--- src/rtl/usb_pkg.sv ---
// Shared USB transmit-path definitions used by the bit stuffer.
package usb_pkg;

    // Default number of consecutive 1s that forces a stuffed 0.
    localparam int unsigned STUFF_RUN_DEFAULT = 6;

    // Bit stuffer FSM states.
    typedef enum logic [1:0] {
        IDLE   = 2'd0,
        ACTIVE = 2'd1,
        STUFF  = 2'd2
    } bs_state_t;

endpackage

--- src/rtl/bit_stuffer_if.sv ---
// Bit-serial packet stream into and out of the bit stuffer.
interface bit_stuffer_if;

    logic       in_valid;
    logic       in_bit;
    logic       in_last;
    logic       bs_ready;
    logic       out_valid;
    logic       out_bit;
    logic       out_last;
    logic [7:0] stuff_count;

    // Environment side: drives packet bits, observes line bits.
    modport master (
        output in_valid, in_bit, in_last,
        input  bs_ready, out_valid, out_bit, out_last, stuff_count
    );

    // Stuffer side.
    modport slave (
        input  in_valid, in_bit, in_last,
        output bs_ready, out_valid, out_bit, out_last, stuff_count
    );

endinterface

--- src/rtl/bit_stuffer_run.sv ---
// Ones-run counter: tracks consecutive accepted 1s and flags the bit
// that completes a run of STUFF_RUN.
module bs_run_counter
    import usb_pkg::*;
#(
    parameter int unsigned STUFF_RUN = STUFF_RUN_DEFAULT
) (
    input  logic clock,
    input  logic reset,
    input  logic accept,
    input  logic data_bit,
    input  logic clr,
    output logic run_hit
);

    localparam logic [2:0] RUN_LIMIT = 3'(STUFF_RUN);

    logic [2:0] run;

    // The accepted bit is a 1 that brings the run to STUFF_RUN.
    assign run_hit = accept && data_bit && (run == RUN_LIMIT - 3'd1);

    // Run register: clear wins over counting; idle cycles hold the run.
    always_ff @(posedge clock) begin
        // NOTE: sequential state is written with non-blocking assignments so
        // every flop samples its inputs from the same pre-edge values.
        if (reset || clr) begin
            run <= 3'd0;
        end else if (accept) begin
            run <= data_bit ? run + 3'd1 : 3'd0;
        end
    end

endmodule

--- src/rtl/bit_stuffer.sv ---
// Bit stuffer: inserts a 0 after every STUFF_RUN consecutive 1s of a
// packet and forwards the line bits, registered, toward the NRZI encoder.
module bit_stuffer
    import usb_pkg::*;
#(
    parameter int unsigned STUFF_RUN = STUFF_RUN_DEFAULT
) (
    input  logic          clock,
    input  logic          reset,
    bit_stuffer_if.slave  bus
);

    bs_state_t state;
    logic      pending_last;
    logic      accept;
    logic      run_hit;
    logic      run_clr;

    // Upstream stalls only while the stuffed bit is being emitted.
    assign bus.bs_ready = (state != STUFF);
    assign accept       = bus.in_valid && bus.bs_ready;

    // Run restarts after each stuffed bit and at every unstuffed packet end.
    assign run_clr = (state == STUFF) || (accept && bus.in_last && !run_hit);

    bs_run_counter #(
        .STUFF_RUN (STUFF_RUN)
    ) u_run (
        .clock    (clock),
        .reset    (reset),
        .accept   (accept),
        .data_bit (bus.in_bit),
        .clr      (run_clr),
        .run_hit  (run_hit)
    );

    // FSM, registered line outputs and per-packet stuff counter.
    always_ff @(posedge clock) begin
        if (reset) begin
            state           <= IDLE;
            pending_last    <= 1'b0;
            bus.out_valid   <= 1'b0;
            bus.out_bit     <= 1'b0;
            bus.out_last    <= 1'b0;
            bus.stuff_count <= 8'd0;
        end else begin
            // NOTE: outputs default to 0 each cycle and are overridden only
            // when a bit is produced, so no path leaves a stale line bit.
            bus.out_valid <= 1'b0;
            bus.out_bit   <= 1'b0;
            bus.out_last  <= 1'b0;
            case (state)
                IDLE, ACTIVE: begin
                    if (accept) begin
                        bus.out_valid <= 1'b1;
                        bus.out_bit   <= bus.in_bit;
                        // A last bit that triggers stuffing hands out_last
                        // over to the stuffed 0 that follows it.
                        bus.out_last  <= bus.in_last && !run_hit;
                        if (state == IDLE) begin
                            bus.stuff_count <= 8'd0;
                        end
                        if (run_hit) begin
                            state        <= STUFF;
                            pending_last <= bus.in_last;
                        end else if (bus.in_last) begin
                            state <= IDLE;
                        end else begin
                            state <= ACTIVE;
                        end
                    end
                end
                STUFF: begin
                    bus.out_valid <= 1'b1;
                    bus.out_last  <= pending_last;
                    pending_last  <= 1'b0;
                    if (bus.stuff_count != 8'hFF) begin
                        bus.stuff_count <= bus.stuff_count + 8'd1;
                    end
                    state <= pending_last ? IDLE : ACTIVE;
                end
                default: state <= IDLE;
            endcase
        end
    end

endmodule
--- src/flat_wrapper.sv ---
// flat-port wrapper written by rule: the top's interface ports become plain ports
module bit_stuffer_flat import usb_pkg::*;
#(
    parameter int unsigned STUFF_RUN = STUFF_RUN_DEFAULT
)
  (clock, reset, bus_in_valid, bus_in_bit, bus_in_last, bus_bs_ready, bus_out_valid, bus_out_bit, bus_out_last, bus_stuff_count);
  bit_stuffer_if bus_i ();
  input  logic clock;
  input  logic reset;
  input wire logic [$bits(bus_i.in_valid)-1:0] bus_in_valid;
  input wire logic [$bits(bus_i.in_bit)-1:0] bus_in_bit;
  input wire logic [$bits(bus_i.in_last)-1:0] bus_in_last;
  output wire logic [$bits(bus_i.bs_ready)-1:0] bus_bs_ready;
  output wire logic [$bits(bus_i.out_valid)-1:0] bus_out_valid;
  output wire logic [$bits(bus_i.out_bit)-1:0] bus_out_bit;
  output wire logic [$bits(bus_i.out_last)-1:0] bus_out_last;
  output wire logic [$bits(bus_i.stuff_count)-1:0] bus_stuff_count;
  assign bus_i.in_valid = bus_in_valid;
  assign bus_i.in_bit = bus_in_bit;
  assign bus_i.in_last = bus_in_last;
  assign bus_bs_ready = bus_i.bs_ready;
  assign bus_out_valid = bus_i.out_valid;
  assign bus_out_bit = bus_i.out_bit;
  assign bus_out_last = bus_i.out_last;
  assign bus_stuff_count = bus_i.stuff_count;
  bit_stuffer #(.STUFF_RUN(STUFF_RUN)) u_core (.clock(clock), .reset(reset), .bus(bus_i));
endmodule
--- config.mk ---
export PLATFORM = asap7
export DESIGN_NAME = bit_stuffer_flat
export DESIGN_NICKNAME = d
export VERILOG_FILES = /design/src/rtl/usb_pkg.sv /design/src/rtl/bit_stuffer_if.sv /design/src/rtl/bit_stuffer_run.sv /design/src/rtl/bit_stuffer.sv /design/src/flat_wrapper.sv
export SDC_FILE = /design/constraint.sdc
export NUM_CORES = 1
export LEC_CHECK = 0
export BUFFER_PORTS_ARGS = -buffer_cell BUFx3_ASAP7_75t_R
export CORE_AREA = 1.2 1.2 7.2 7.4
export CORNER = BC
export DETAILED_ROUTE_END_ITERATION = 12
export DIE_AREA = 0 0 8.4 8.6
export HOLD_SLACK_MARGIN = 10.0
export MAX_ROUTING_LAYER = M5
export PLACE_DENSITY = 0.65
export SLEW_MARGIN = 10
export SYNTH_ARGS = -nofsm -noshare
export SYNTH_HDL_FRONTEND = slang
export SYNTH_HIERARCHICAL = 1
export SYNTH_MINIMUM_KEEP_SIZE = 0
export SYNTH_SLANG_ARGS = --single-unit
--- constraint.sdc ---
# times in ps, capacitances in fF
create_clock -name clock -period 200 [get_ports clock]
set_input_delay 40 -clock clock [delete_from_list [all_inputs] [get_ports clock]]
set_output_delay 40 -clock clock [all_outputs]
set_load 1 [all_outputs]
--- asap7_excerpts/config.mk ---
# From asap7/config.mk (excerpt)
# A value set with ?= is a default, which the design's own settings replace.
export DONT_USE_CELLS          = *x1p*_ASAP7* *xp*_ASAP7*
export DONT_USE_CELLS          += SDF* ICG*
export IO_PLACER_H             ?= M4
export IO_PLACER_V             ?= M5
export PLACE_DENSITY ?= 0.60
export MIN_ROUTING_LAYER       ?= M2
export MIN_CLK_ROUTING_LAYER   ?= M4
export MAX_ROUTING_LAYER       ?= M7
--- asap7_excerpts/tech.lef ---
# From asap7/lef/asap7_tech_1x_201209.lef (excerpt)
LAYER M1
  TYPE ROUTING ;
  DIRECTION VERTICAL ;
  PITCH 0.036 ;
  WIDTH 0.018 ;
END M1
LAYER M2
  TYPE ROUTING ;
  DIRECTION HORIZONTAL ;
  WIDTH 0.018 ;
  PITCH 0.045 0.036 ;
END M2
LAYER M3
  TYPE ROUTING ;
  DIRECTION VERTICAL ;
  PITCH 0.036 ;
  WIDTH 0.018 ;
END M3
LAYER M4
  TYPE ROUTING ;
  DIRECTION HORIZONTAL ;
  PITCH 0.048 ;
  WIDTH 0.024 ;
END M4
LAYER M5
  TYPE ROUTING ;
  DIRECTION VERTICAL ;
  PITCH 0.048 ;
  WIDTH 0.024 ;
END M5
LAYER M6
  TYPE ROUTING ;
  DIRECTION HORIZONTAL ;
  PITCH 0.064 ;
  WIDTH 0.032 ;
END M6
LAYER M7
  TYPE ROUTING ;
  DIRECTION VERTICAL ;
  PITCH 0.064 ;
  WIDTH 0.032 ;
  TYPE ROUTING ;
  DIRECTION VERTICAL ;
END M7
# From asap7/lef/asap7sc7p5t_28_R_1x_220121a.lef (excerpt)
SITE asap7sc7p5t
  CLASS CORE ;
  SIZE 0.054 BY 0.270 ;
END asap7sc7p5t
--- asap7_excerpts/setRC.tcl ---
# From asap7/setRC.tcl (excerpt)
# Resistance in kohm and capacitance in fF, per um of wire. Final timing uses extracted values instead.
set_layer_rc -layer M2 -resistance 4.62311E-02 -capacitance 1.84542E-01
set_layer_rc -layer M3 -resistance 3.63251E-02 -capacitance 1.53955E-01
set_layer_rc -layer M4 -resistance 2.03083E-02 -capacitance 1.89434E-01
set_layer_rc -layer M5 -resistance 1.93005E-02 -capacitance 1.71593E-01
set_layer_rc -layer M6 -resistance 1.18619E-02 -capacitance 1.76146E-01
set_layer_rc -layer M7 -resistance 1.25311E-02 -capacitance 1.47030E-01
set_wire_rc -signal -resistance 3.23151E-02 -capacitance 1.73323E-01
set_wire_rc -clock -resistance 5.13971E-02 -capacitance 1.44549E-01
--- asap7_excerpts/cells.lib ---
/* Excerpt of the cell library that the flow read, with its values unchanged. Cells: for some kinds
   of gate, the type with the most total area after synthesis of run 1. Some cells of the worst
   setup path after layout of run 1 are included. Some of that path's arcs have their delay table,
   in full. The other tables are samples, cut to their first index points. Units and nominal
   conditions, the same in each file, are given once. Other cells, attributes and tables are
   omitted. */
/* asap7/lib/NLDM/asap7sc7p5t_INVBUF_RVT_FF_nldm_220122.lib.gz */
library (asap7sc7p5t_INVBUF_RVT_FF_nldm_211120) {
  delay_model : table_lookup;
  capacitive_load_unit (1,ff);
  leakage_power_unit : "1pW";
  time_unit : "1ps";
  voltage_unit : "1V";
  nom_temperature : 0;
  nom_voltage : 0.77;
  operating_conditions (PVT_0P77V_0C) {
    process : 1;
    temperature : 0;
    voltage : 0.77;
  }
  lu_table_template (delay_template_7x7_x1) {
    variable_1 : input_net_transition;
    variable_2 : total_output_net_capacitance;
  }
  cell (INVx1_ASAP7_75t_R) {
    area : 0.04374;
    leakage_power () {
      value : 32.6162;
    }
    pin (Y) {
      direction : output;
      function : "!A";
    }
    pin (A) {
      direction : input;
      capacitance : 0.683716;
    }
  }
  cell (INVx2_ASAP7_75t_R) {
    area : 0.05832;
    pin (Y) {
      direction : output;
      function : "!A";
      timing () {
        related_pin : "A";
        timing_sense : negative_unate;
        timing_type : combinational;
        cell_fall (delay_template_7x7_x1) {
          index_1 ("5, 10, 20, 40, 80, 160, 320");
          index_2 ("1.44, 2.88, 5.76, 11.52, 23.04, 46.08, 92.16");
          values ( \
            "4.47426, 6.20442, 9.5891, 16.3103, 29.6125, 56.3383, 109.688", \
            "5.5889, 7.70026, 11.1566, 17.8942, 31.1912, 57.9566, 111.218", \
            "7.02784, 9.84565, 14.151, 21.0103, 34.3626, 60.9401, 114.352", \
            "8.81972, 12.6278, 18.3764, 26.9845, 40.8532, 67.3162, 120.692", \
            "10.8972, 15.9492, 23.5895, 35.3561, 52.8341, 80.2448, 133.61", \
            "13.0908, 19.7824, 30.0078, 45.5245, 69.041, 104.484, 160.105", \
            "14.6247, 23.7224, 37.5652, 58.4144, 90.0868, 136.842, 207.862" \
          );
        }
      }
    }
    pin (A) {
      direction : input;
      capacitance : 1.32045;
    }
  }
}
/* asap7/lib/NLDM/asap7sc7p5t_OA_RVT_FF_nldm_211120.lib.gz */
library (asap7sc7p5t_OA_RVT_FF_nldm_211120) {
  power_lut_template (power_template_7x7_x1) {
    variable_1 : input_transition_time;
    variable_2 : total_output_net_capacitance;
  }
  cell (OA21x2_ASAP7_75t_R) {
    area : 0.10206;
    leakage_power () {
      value : 118.393;
    }
    pin (Y) {
      direction : output;
      function : "(A1 * B) + (A2 * B)";
      internal_power () {
        related_pin : "B";
        when : "(!A1 * A2)";
        rise_power (power_template_7x7_x1) {
          index_1 ("5, 10, 20");
          index_2 ("1.44, 2.88");
          values ( \
            "0.2211, 0.231332", \
            "0.215092, 0.224645", \
            "0.210249, 0.217085" \
          );
        }
      }
    }
    pin (A1) {
      direction : input;
      capacitance : 0.618357;
    }
    pin (A2) {
      direction : input;
      capacitance : 0.64849;
    }
    pin (B) {
      direction : input;
      capacitance : 0.636321;
    }
  }
}
/* asap7/lib/NLDM/asap7sc7p5t_SEQ_RVT_FF_nldm_220123.lib */
library (asap7sc7p5t_SEQ_RVT_FF_nldm_220123) {
  lu_table_template (delay_template_7x7) {
    variable_1 : input_net_transition;
    variable_2 : total_output_net_capacitance;
  }
  power_lut_template (passive_power_template_7x1) {
    variable_1 : input_transition_time;
  }
  cell (DFFHQNx1_ASAP7_75t_R) {
    area : 0.2916;
    leakage_power () {
      value : 150.698;
    }
    pin (QN) {
      direction : output;
      function : "IQN";
      timing () {
        related_pin : "CLK";
        timing_sense : non_unate;
        timing_type : rising_edge;
        cell_rise (delay_template_7x7) {
          index_1 ("5, 10, 20, 40, 80, 160, 320");
          index_2 ("0.72, 1.44, 2.88, 5.76, 11.52, 23.04, 46.08");
          values ( \
            "33.7549, 37.0862, 42.5329, 51.6495, 67.6078, 98.0141, 158.312", \
            "35.3278, 38.6193, 44.0722, 53.2093, 69.1807, 99.5755, 159.863", \
            "37.8917, 41.225, 46.6707, 55.7888, 71.7458, 102.15, 162.447", \
            "41.5975, 44.9369, 50.3807, 59.4977, 75.4545, 105.863, 166.15", \
            "46.4214, 49.7606, 55.2055, 64.3239, 80.2705, 110.691, 170.977", \
            "52.6827, 56.0193, 61.4665, 70.5944, 86.5556, 116.977, 177.287", \
            "60.1412, 63.481, 68.9239, 78.0464, 94.0076, 124.42, 184.711" \
          );
        }
      }
    }
    pin (CLK) {
      direction : input;
      capacitance : 0.52201;
      internal_power () {
        when : "(!D * !QN)";
        fall_power (passive_power_template_7x1) {
          index_1 ("5, 10, 20");
          values ( \
            "0.729938, 0.724046, 0.718802" \
          );
        }
      }
    }
    pin (D) {
      direction : input;
      capacitance : 0.62135;
    }
    ff (IQN,IQNN) {
      clocked_on : "CLK";
      next_state : "!D";
    }
  }
}
* Use of the excerpt's cells after synthesis of run 1
Cells by type:
- DFFHQNx1 | count 17, area 4.957 sq um
- OA21x2 | count 10, area 1.021 sq um
- INVx1 | count 22, area 0.962 sq um
- INVx2 | count 1, area 0.058 sq um
- types not in the excerpt (23) | count 60, area 6.634 sq um
- all cells | count 110, area 13.632 sq um

* Worst setup path after layout of run 1, arc by arc
Extracted parasitics: loads include the wires, and delays are computed at the effective capacitance, not at the whole load.
Launch: path kind reg-to-reg, launch clock arrival 32.5 ps
Arcs:
- DFFHQNx1 | timing arc CLK->QN, edge in and out rise->rise, input wire delay 0.0 ps, slew at the input 21.9 ps, load capacitance 2.28 fF, cell delay 44.6 ps, arrival at the output 77.1 ps
- INVx2 | timing arc A->Y, edge in and out rise->fall, input wire delay 0.2 ps, slew at the input 22.6 ps, load capacitance 2.95 fF, cell delay 10.2 ps, arrival at the output 87.5 ps
- NAND2x2 | timing arc A->Y, edge in and out fall->rise, input wire delay 0.2 ps, slew at the input 12.8 ps, load capacitance 1.90 fF, cell delay 10.8 ps, arrival at the output 98.6 ps
- AND2x4 | timing arc A->Y, edge in and out rise->rise, input wire delay 0.1 ps, slew at the input 12.5 ps, load capacitance 1.42 fF, cell delay 14.3 ps, arrival at the output 113.0 ps
- AND4x2 | timing arc D->Y, edge in and out rise->rise, input wire delay 0.1 ps, slew at the input 6.1 ps, load capacitance 1.88 fF, cell delay 27.4 ps, arrival at the output 140.4 ps
- AND2x4 | timing arc A->Y, edge in and out rise->rise, input wire delay 0.1 ps, slew at the input 13.5 ps, load capacitance 2.99 fF, cell delay 15.7 ps, arrival at the output 156.3 ps
- INVx2 | timing arc A->Y, edge in and out rise->fall, input wire delay 0.4 ps, slew at the input 8.8 ps, load capacitance 1.39 fF, cell delay 5.2 ps, arrival at the output 161.9 ps
- AND3x1 | timing arc B->Y, edge in and out fall->fall, input wire delay 0.0 ps, slew at the input 5.8 ps, load capacitance 1.32 fF, cell delay 12.7 ps, arrival at the output 174.6 ps
- AO21x1 | timing arc B->Y, edge in and out fall->fall, input wire delay 0.1 ps, slew at the input 9.1 ps, load capacitance 1.30 fF, cell delay 17.6 ps, arrival at the output 192.3 ps
- NOR2x1 | timing arc A->Y, edge in and out fall->rise, input wire delay 0.2 ps, slew at the input 10.0 ps, load capacitance 1.96 fF, cell delay 11.4 ps, arrival at the output 203.9 ps
- OA211x2 | timing arc C->Y, edge in and out rise->rise, input wire delay 0.1 ps, slew at the input 17.6 ps, load capacitance 0.75 fF, cell delay 20.6 ps, arrival at the output 224.6 ps
At the end point: arrival 224.7 ps, data required time 227.4 ps, setup slack 2.7 ps

==> qor.json, run 1 <==
{
  "finalHoldViolCount": {"value": 0},
  "die-area": {"value": 72.2, "unit": "um2"},
  "finish.net_count": {"value": 143},
  "synth-simple-area-share": {"value": 25.6, "unit": "%"},
  "wl_m3": {"value": 112, "unit": "um"},
  "area_growth": {"value": 28.0, "unit": "%"},
  "final_min_period_over_clock_period": {"value": 98.6, "unit": "%"},
  "timing.critical_path.to_type": {"value": "register"},
  "largest_family_of_logic_cells_by_synthesized_area": {"value": "compound AO/OA/AOI/OAI gates"},
  "final.setup_skew": {"value": 3.30, "unit": "ps"},
  "p_leak": {"value": 0.0118, "unit": "uW"},
  "gr-total-overflow": {"value": 0},
  "m4_wire_len": {"value": 16, "unit": "um"},
  "clk_pin_slew": {"value": 24, "unit": "ps"},
  "run_status": {"value": "complete, no violations"},
  "place.detailed.hpwl": {"value": 187, "unit": "um"},
  "worstPathMaxFanout": {"value": 3},
  "worstPathArrival": {"value": 225, "unit": "ps"},
  "hp-class": {"value": "input port to register"},
  "cts_tree": {"value": "done"},
  "route.vias.total": {"value": 1002},
  "syn_area_per_cell": {"value": 0.124, "unit": "um2"},
  "final_routed_drc_violation_total": {"value": 0},
  "initial_core_util": {"value": 38.6, "unit": "%"},
  "synthesis.yosys.warnings": {"value": 34},
  "cell_chain_critical_path": {"value": "INVx2, NAND2x2, AND2x4, AND4x2, AND2x4, INVx2, AND3x1, AO21x1, NOR2x1, OA211x2"},
  "r2r_setup_slack": {"value": 3, "unit": "ps"},
  "biggest_area_consumer_among_synthesized_cells": {"value": "DFFHQNx1_ASAP7_75t_R"},
  "synth_compound_gate_area_share": {"value": 25.7, "unit": "%"},
  "power_density": {"value": 14600, "unit": "mW/mm2"},
  "tightest_slew": {"value": 45.7, "unit": "ps"},
  "grt_first_pass_wirelength": {"value": 396, "unit": "um"},
  "postSynthCellCount": {"value": 110},
  "placement.io_buffers": {"value": 16},
  "route.detailed.vias_per_inst": {"value": 5.54},
  "route.antenna.remaining_nets": {"value": 0},
  "wl_cell": {"value": 1.31, "unit": "um"},
  "m2Wirelength": {"value": 103, "unit": "um"},
  "timing.critical_path.required": {"value": 227, "unit": "ps"},
  "gr-usage-all-layers": {"value": 5.50, "unit": "%"},
  "chipHeight": {"value": 8.60, "unit": "um"},
  "clock_tree.htree_level_count": {"value": 1},
  "clock_insertion_delay_at_the_later_pin_of_the_skew_report": {"value": 34, "unit": "ps"},
  "detail_route.wirelength": {"value": 237, "unit": "um"},
  "first_global_vias": {"value": 969},
  "antennaDiodeCount": {"value": 0},
  "gpl.final_weighted_congestion": {"value": 0.506},
  "synthAdderAreaFrac": {"value": 0, "unit": "%"},
  "timing.critical_path.slowest_stage_cell": {"value": "DFFHQNx1_ASAP7_75t_R"},
  "ir_worst_vdd": {"value": 4.75, "unit": "mV"},
  "synthDistinctLibCells": {"value": 27},
  "synth.cell_area": {"value": 13.6, "unit": "um2"},
  "clock-root-buffer": {"value": "BUFx2_ASAP7_75t_R"},
  "finalHoldWorstSlack": {"value": 15.1, "unit": "ps"},
  "max_stage_delay_on_crit_path": {"value": 45, "unit": "ps"},
  "detailedRoute.firstPassIterationCount": {"value": 4},
  "synth_top_area_share": {"value": 36.4, "unit": "%"},
  "clock_path_buffers": {"value": 2},
  "synth_xor_xnor_area_share": {"value": 0, "unit": "%"},
  "drive_above_1_share": {"value": 45.3, "unit": "%"},
  "dieWidth": {"value": 8.40, "unit": "um"},
  "synth_ff_type": {"value": "DFFHQNx1_ASAP7_75t_R"},
  "grt_max_degree": {"value": 12},
  "unrepaired_setup_endpoints_after_global_routing": {"value": "true"},
  "worst_setup_path_start_kind": {"value": "register"},
  "placeableCoreArea": {"value": 35.3, "unit": "um2"},
  "drt_iter0_markers": {"value": 10},
  "rows": {"value": 22},
  "netlist_top_cells_count": {"value": "INVx1_ASAP7_75t_R (22), DFFHQNx1_ASAP7_75t_R (17), OA21x2_ASAP7_75t_R (10)"},
  "layout_min_cycle_time": {"value": 197, "unit": "ps"},
  "finalPower": {"value": 255, "unit": "uW"},
  "instances_no_fill": {"value": 181},
  "cts_buffer_count": {"value": 3},
  "max_slew_violations": {"value": 0},
  "fmax": {"value": 5.07, "unit": "GHz"},
  "relSlewSlack": {"value": 85.7, "unit": "%"},
  "synth.most_common_cell": {"value": "INVx1_ASAP7_75t_R"},
  "setup_viol_count_final": {"value": 0},
  "ys_seq_area_share": {"value": 36.4, "unit": "%"},
  "critical_path_class": {"value": "register to register"},
  "maxCapViolCount": {"value": 0},
  "synth-async-reset-ratio": {"value": 0, "unit": "%"},
  "ctsResizeCount": {"value": 0},
  "ys_seq_elements": {"value": 17},
  "io_pins": {"value": 17},
  "cts.sinks": {"value": 17},
  "netlist_top_cells_area": {"value": "DFFHQNx1_ASAP7_75t_R (36%), OA21x2_ASAP7_75t_R (7.5%), INVx1_ASAP7_75t_R (7.1%)"},
  "placedCellCount": {"value": 174},
  "postSynthNetCount": {"value": 115}
}
final cells by class:
class | count | area [um2]
Clock buffer | 4 | 0.452
Sequential cell | 17 | 4.97
Inverter | 23 | 1.05
Fill cell | 198 | 17.8
Timing Repair Buffer | 29 | 2.54
Tap cell | 44 | 1.28
Multi-Input combinational cell | 64 | 7.16
power breakdown:
part           internal, uW  total [uW]  switching [uW]  leakage (uW)
sequential              129         131            1.64       0.00283
combinational          11.9        26.3            14.4       0.00863
clock                  54.0        97.2            43.2      0.000359
flip-flops by register name, summed over array words and instances (netlist names):
| signal | cells |
|---|---|
| u_core/bus.stuff_count | 8 |
| u_core/bus.out_valid | 1 |
| u_core/bus.out_last | 1 |
| u_core/pending_last | 1 |
| u_core/state | 2 |
| u_core/bus.out_bit | 1 |
| u_core/u_run/run | 3 |
repair_timing:
item,4_1_cts,5_1_grt
hold buffers,0,0
endpoints found under the setup margin,0,1
setup buffers,0,3
through the flow:
stage	setup TNS [ps]	utilization, %	setup slack, ps	instance area [um2]
2_1_floorplan	-28.9	-	-12.0	13.9
3_3_place_gp	0	47.4	2.57	16.7
3_5_place_dp	-0.460	47.4	-0.460	16.7
4_1_cts	0	48.7	3.26	17.2
5_1_grt	-2.29	49.5	-2.29	17.5
6_report	0	49.5	2.75	17.5
path summary, 6_finish.rpt:
check,from,to,depth (start not counted)
worst max-delay path,u_core/state[1],u_core/u_run/run[0],10
worst max register to register,u_core/state[1],u_core/u_run/run[0],10
worst min register to register,u_core/bus.stuff_count[3],u_core/bus.stuff_count[3],1
worst min-delay path,reset,u_core/bus.out_valid,2
logic make-up after synthesis:
family	count (synthesis)
and+or+nand+nor	33
DFF	17
buffers and inverters	29
AOI/OAI and AO/OA	31
worst max-delay path: cells and delay by family, from the launching register on:
family	cells	cell delay, ps
and+or+nand+nor	6	92
buffers and inverters	2	15
DFF	1	45
AOI/OAI and AO/OA	2	38
placed cells by master, fill, tap and decap left out:
cell / n
NOR2x1_ASAP7_75t_R: 2
AND5x2_ASAP7_75t_R: 1
AND4x1_ASAP7_75t_R: 3
NAND3x1_ASAP7_75t_R: 2
AND5x1_ASAP7_75t_R: 1
NAND2x1_ASAP7_75t_R: 4
AND2x4_ASAP7_75t_R: 2
BUFx3_ASAP7_75t_R: 29
NOR3x1_ASAP7_75t_R: 1
AND4x2_ASAP7_75t_R: 1
AO31x2_ASAP7_75t_R: 1
AOI22x1_ASAP7_75t_R: 3
INVx1_ASAP7_75t_R: 20
AND3x1_ASAP7_75t_R: 3
OR4x1_ASAP7_75t_R: 1
OR5x1_ASAP7_75t_R: 2
OR3x1_ASAP7_75t_R: 4
BUFx12_ASAP7_75t_R: 1
DFFHQNx1_ASAP7_75t_R: 16
NAND2x2_ASAP7_75t_R: 1
BUFx2_ASAP7_75t_R: 3
OA211x2_ASAP7_75t_R: 4
OA21x2_ASAP7_75t_R: 10
OAI21x1_ASAP7_75t_R: 1
OR2x2_ASAP7_75t_R: 4
AO21x1_ASAP7_75t_R: 6
DFFHQNx2_ASAP7_75t_R: 1
INVx2_ASAP7_75t_R: 3
AOI21x1_ASAP7_75t_R: 6
AND2x2_ASAP7_75t_R: 1
per-layer routing:
metal,part of all wire [%],vias to the layer above,track usage [%]
M7,0,-,-
M6,0,0,-
M5,2.1,0,1.38
M4,6.8,9,1.47
M3,47,39,7.96
M2,43,529,9.80
M1,-,425,-
Power figures use the tool's default switching activity.
==> run 2: changes to the inputs <==
--- a/config.mk
+++ b/config.mk
@@ -12,7 +12,7 @@
 export DIE_AREA = 0 0 8.4 8.6
 export HOLD_SLACK_MARGIN = 10.0
 export MAX_ROUTING_LAYER = M5
-export PLACE_DENSITY = 0.65
+export PLACE_DENSITY = 0.7
 export SLEW_MARGIN = 10
 export SYNTH_ARGS = -nofsm -noshare
 export SYNTH_HDL_FRONTEND = slang
==> qor.json, run 2 (same netlist as run 1, synthesis figures left out) <==
{
  "route.detailed.vias_per_inst": {"value": 5.66},
  "largest_registers": {"value": "u_core/bus.stuff_count: 8 flops, u_core/u_run/run: 3 flops, u_core/state: 2 flops"},
  "clock_path_buffers": {"value": 2},
  "place.detailed.hpwl": {"value": 199, "unit": "um"},
  "cp_num_buf_inv": {"value": 2},
  "m2Wirelength": {"value": 96, "unit": "um"},
  "timing.critical_path.required": {"value": 225, "unit": "ps"},
  "layout_commonest_cell": {"value": "BUFx3_ASAP7_75t_R"},
  "drive_above_1_share": {"value": 44.9, "unit": "%"},
  "design_area": {"value": 17.2, "unit": "um2"},
  "placeableCoreArea": {"value": 35.3, "unit": "um2"},
  "postLayoutSetupSlackWorst": {"value": 3.51, "unit": "ps"},
  "finish.net_count": {"value": 142},
  "largest-register": {"value": "u_core/bus.stuff_count"},
  "grt_first_pass_wirelength": {"value": 417, "unit": "um"},
  "worstPathMaxFanout": {"value": 3},
  "detailedRoute.firstPassIterationCount": {"value": 2},
  "gr-total-overflow": {"value": 0},
  "clk_pin_slew": {"value": 21, "unit": "ps"},
  "drt_iter0_markers": {"value": 16},
  "wl_cell": {"value": 1.33, "unit": "um"},
  "gr-usage-all-layers": {"value": 5.84, "unit": "%"},
  "cts_buffer_count": {"value": 3},
  "max_stage_delay_on_crit_path": {"value": 44, "unit": "ps"},
  "relSlewSlack": {"value": 86.1, "unit": "%"},
  "crit_top_cell": {"value": "AND2x4_ASAP7_75t_R"},
  "power_density": {"value": 13000, "unit": "mW/mm2"},
  "final_routed_drc_violation_total": {"value": 0},
  "multi_input_area": {"value": 7.16, "unit": "um2"},
  "layout_min_cycle_time": {"value": 196, "unit": "ps"},
  "clock_insertion_delay_at_the_later_pin_of_the_skew_report": {"value": 33, "unit": "ps"},
  "chipHeight": {"value": 8.60, "unit": "um"},
  "wl_m3": {"value": 120, "unit": "um"},
  "setup_total_neg_slack": {"value": 0, "unit": "ps"},
  "gpl.final_weighted_congestion": {"value": 0.521},
  "max_slew_violations": {"value": 0},
  "fmax": {"value": 5.09, "unit": "GHz"},
  "critical_path_class": {"value": "register to register"},
  "largest_register_ff_count": {"value": 8},
  "finalHoldViolCount": {"value": 0},
  "placedInstanceArea": {"value": 16.7, "unit": "um2"},
  "seqCellArea": {"value": 4.97, "unit": "um2"},
  "route.antenna.remaining_nets": {"value": 0},
  "maxCapViolCount": {"value": 0},
  "first_global_vias": {"value": 1017},
  "clock_tree.htree_level_count": {"value": 1},
  "run_status": {"value": "complete, no violations"},
  "final_min_period_over_clock_period": {"value": 98.2, "unit": "%"},
  "grt_max_degree": {"value": 12},
  "dp_slack": {"value": 0.0744, "unit": "ps"},
  "detail_route.wirelength": {"value": 240, "unit": "um"},
  "unrepaired_setup_endpoints_after_global_routing": {"value": "true"},
  "p_leak": {"value": 0.0115, "unit": "uW"},
  "rows": {"value": 22},
  "most_used_cells_in_the_layout_excluding_fill_and_tap_cells": {"value": "BUFx3_ASAP7_75t_R (28), INVx1_ASAP7_75t_R (20), DFFHQNx1_ASAP7_75t_R (16)"},
  "initial_core_util": {"value": 38.6, "unit": "%"},
  "placement.io_buffers": {"value": 16},
  "worst_path_dominant_cell_family": {"value": "simple AND/OR/NAND/NOR gates"},
  "die-area": {"value": 72.2, "unit": "um2"},
  "dieWidth": {"value": 8.40, "unit": "um"},
  "timing.critical_path.slowest_stage_cell": {"value": "DFFHQNx1_ASAP7_75t_R"},
  "setup_viol_count_final": {"value": 0},
  "clock-root-buffer": {"value": "BUFx2_ASAP7_75t_R"},
  "timing.critical_path.to_type": {"value": "register"},
  "area_growth": {"value": 26.3, "unit": "%"},
  "antennaDiodeCount": {"value": 0},
  "tightest_slew": {"value": 44.5, "unit": "ps"},
  "hp-class": {"value": "input port to register"},
  "n_fill_cell": {"value": 183},
  "cts_tree": {"value": "done"},
  "cts.sinks": {"value": 17},
  "cell_chain_critical_path": {"value": "INVx2, NAND2x2, AND2x4, AND4x2, AND2x4, INVx3, AND3x1, AO21x1, NOR2x1, OA211x2"},
  "io_pins": {"value": 17},
  "worst_setup_path_start_kind": {"value": "register"},
  "ir_worst_vdd": {"value": 3.83, "unit": "mV"},
  "m4_wire_len": {"value": 16, "unit": "um"},
  "route.vias.total": {"value": 1019},
  "worstPathArrival": {"value": 222, "unit": "ps"},
  "final.setup_skew": {"value": 2.36, "unit": "ps"}
}
run 2: cell types whose count changed in the layout (fill, tap and decap cells not counted):
cell,delta
INVx3_ASAP7_75t_R,+1
BUFx3_ASAP7_75t_R,-1
BUFx2_ASAP7_75t_R,+1
INVx2_ASAP7_75t_R,-1
BUFx12_ASAP7_75t_R,-1
run 2: path summary, 6_finish.rpt:
| kind | to | startpoint | slack (ps) | cells past startpoint |
|---|---|---|---|---|
| max | u_core/u_run/run[0] | u_core/state[1] | 4 | 10 |
| min | u_core/bus.stuff_count[1] | reset | 17 | 2 |
| max reg2reg | u_core/u_run/run[0] | u_core/state[1] | 4 | 10 |
| min reg2reg | u_core/bus.stuff_count[6] | u_core/bus.stuff_count[6] | 41 | 1 |
run 2: area by class of cell:
| cell class | instances | share of cell area (%) |
|---|---|---|
| repair buffers | 28 | 14.2 |
| clock buffers | 4 | 1.69 |
| flip-flops and latches | 17 | 28.9 |
| inverters | 23 | 6.18 |
| well taps | 44 | 7.45 |
| multi-input cells | 64 | 41.6 |
run 2: what timing repair did:
item                       4_1_cts  5_1_grt
setup buffers                    0        2
hold buffers                     0        0
gates resized for setup          0        1
setup endpoints to repair        0        3
run 2: layer usage:
layer  share of wire, %  vias up  global-route usage [%]
M6                    0        0                       -
M7                    0        -                       -
M2                   40      533                    9.03
M3                   50       51                    9.20
M5                  2.9        0                    1.79
M4                  6.7       12                    1.76
M1                    -      423                       -
run 2: per-stage QoR:
step,total power (uW),hold WS [ps],util [%],cells
after CTS,226,16.2,48.3,178
after floorplan,157,37.7,-,110
after detailed placement,162,40.2,47.4,174
after global placement,162,39.4,47.4,174
final,224,17.2,48.8,180
after global routing,230,16.0,48.8,180
run 2: report_power, final:
part / leakage [uW] / switching, uW / internal (uW)
sequential: 0.00283 / 1.66 / 129
combinational: 0.00852 / 14.3 / 11.9
clock: 0.000174 / 39.8 / 26.7
total: 0.0115 / 55.8 / 168
run 2: worst register-to-register path, stage delays in order, from the launching register on:
cell and delay, ps:
DFFHQNx1_ASAP7_75t_R 44, INVx2_ASAP7_75t_R 10, NAND2x2_ASAP7_75t_R 11, AND2x4_ASAP7_75t_R 14, AND4x2_ASAP7_75t_R 28, AND2x4_ASAP7_75t_R 16, INVx3_ASAP7_75t_R 5, AND3x1_ASAP7_75t_R 13
AO21x1_ASAP7_75t_R 17, NOR2x1_ASAP7_75t_R 11, OA211x2_ASAP7_75t_R 21
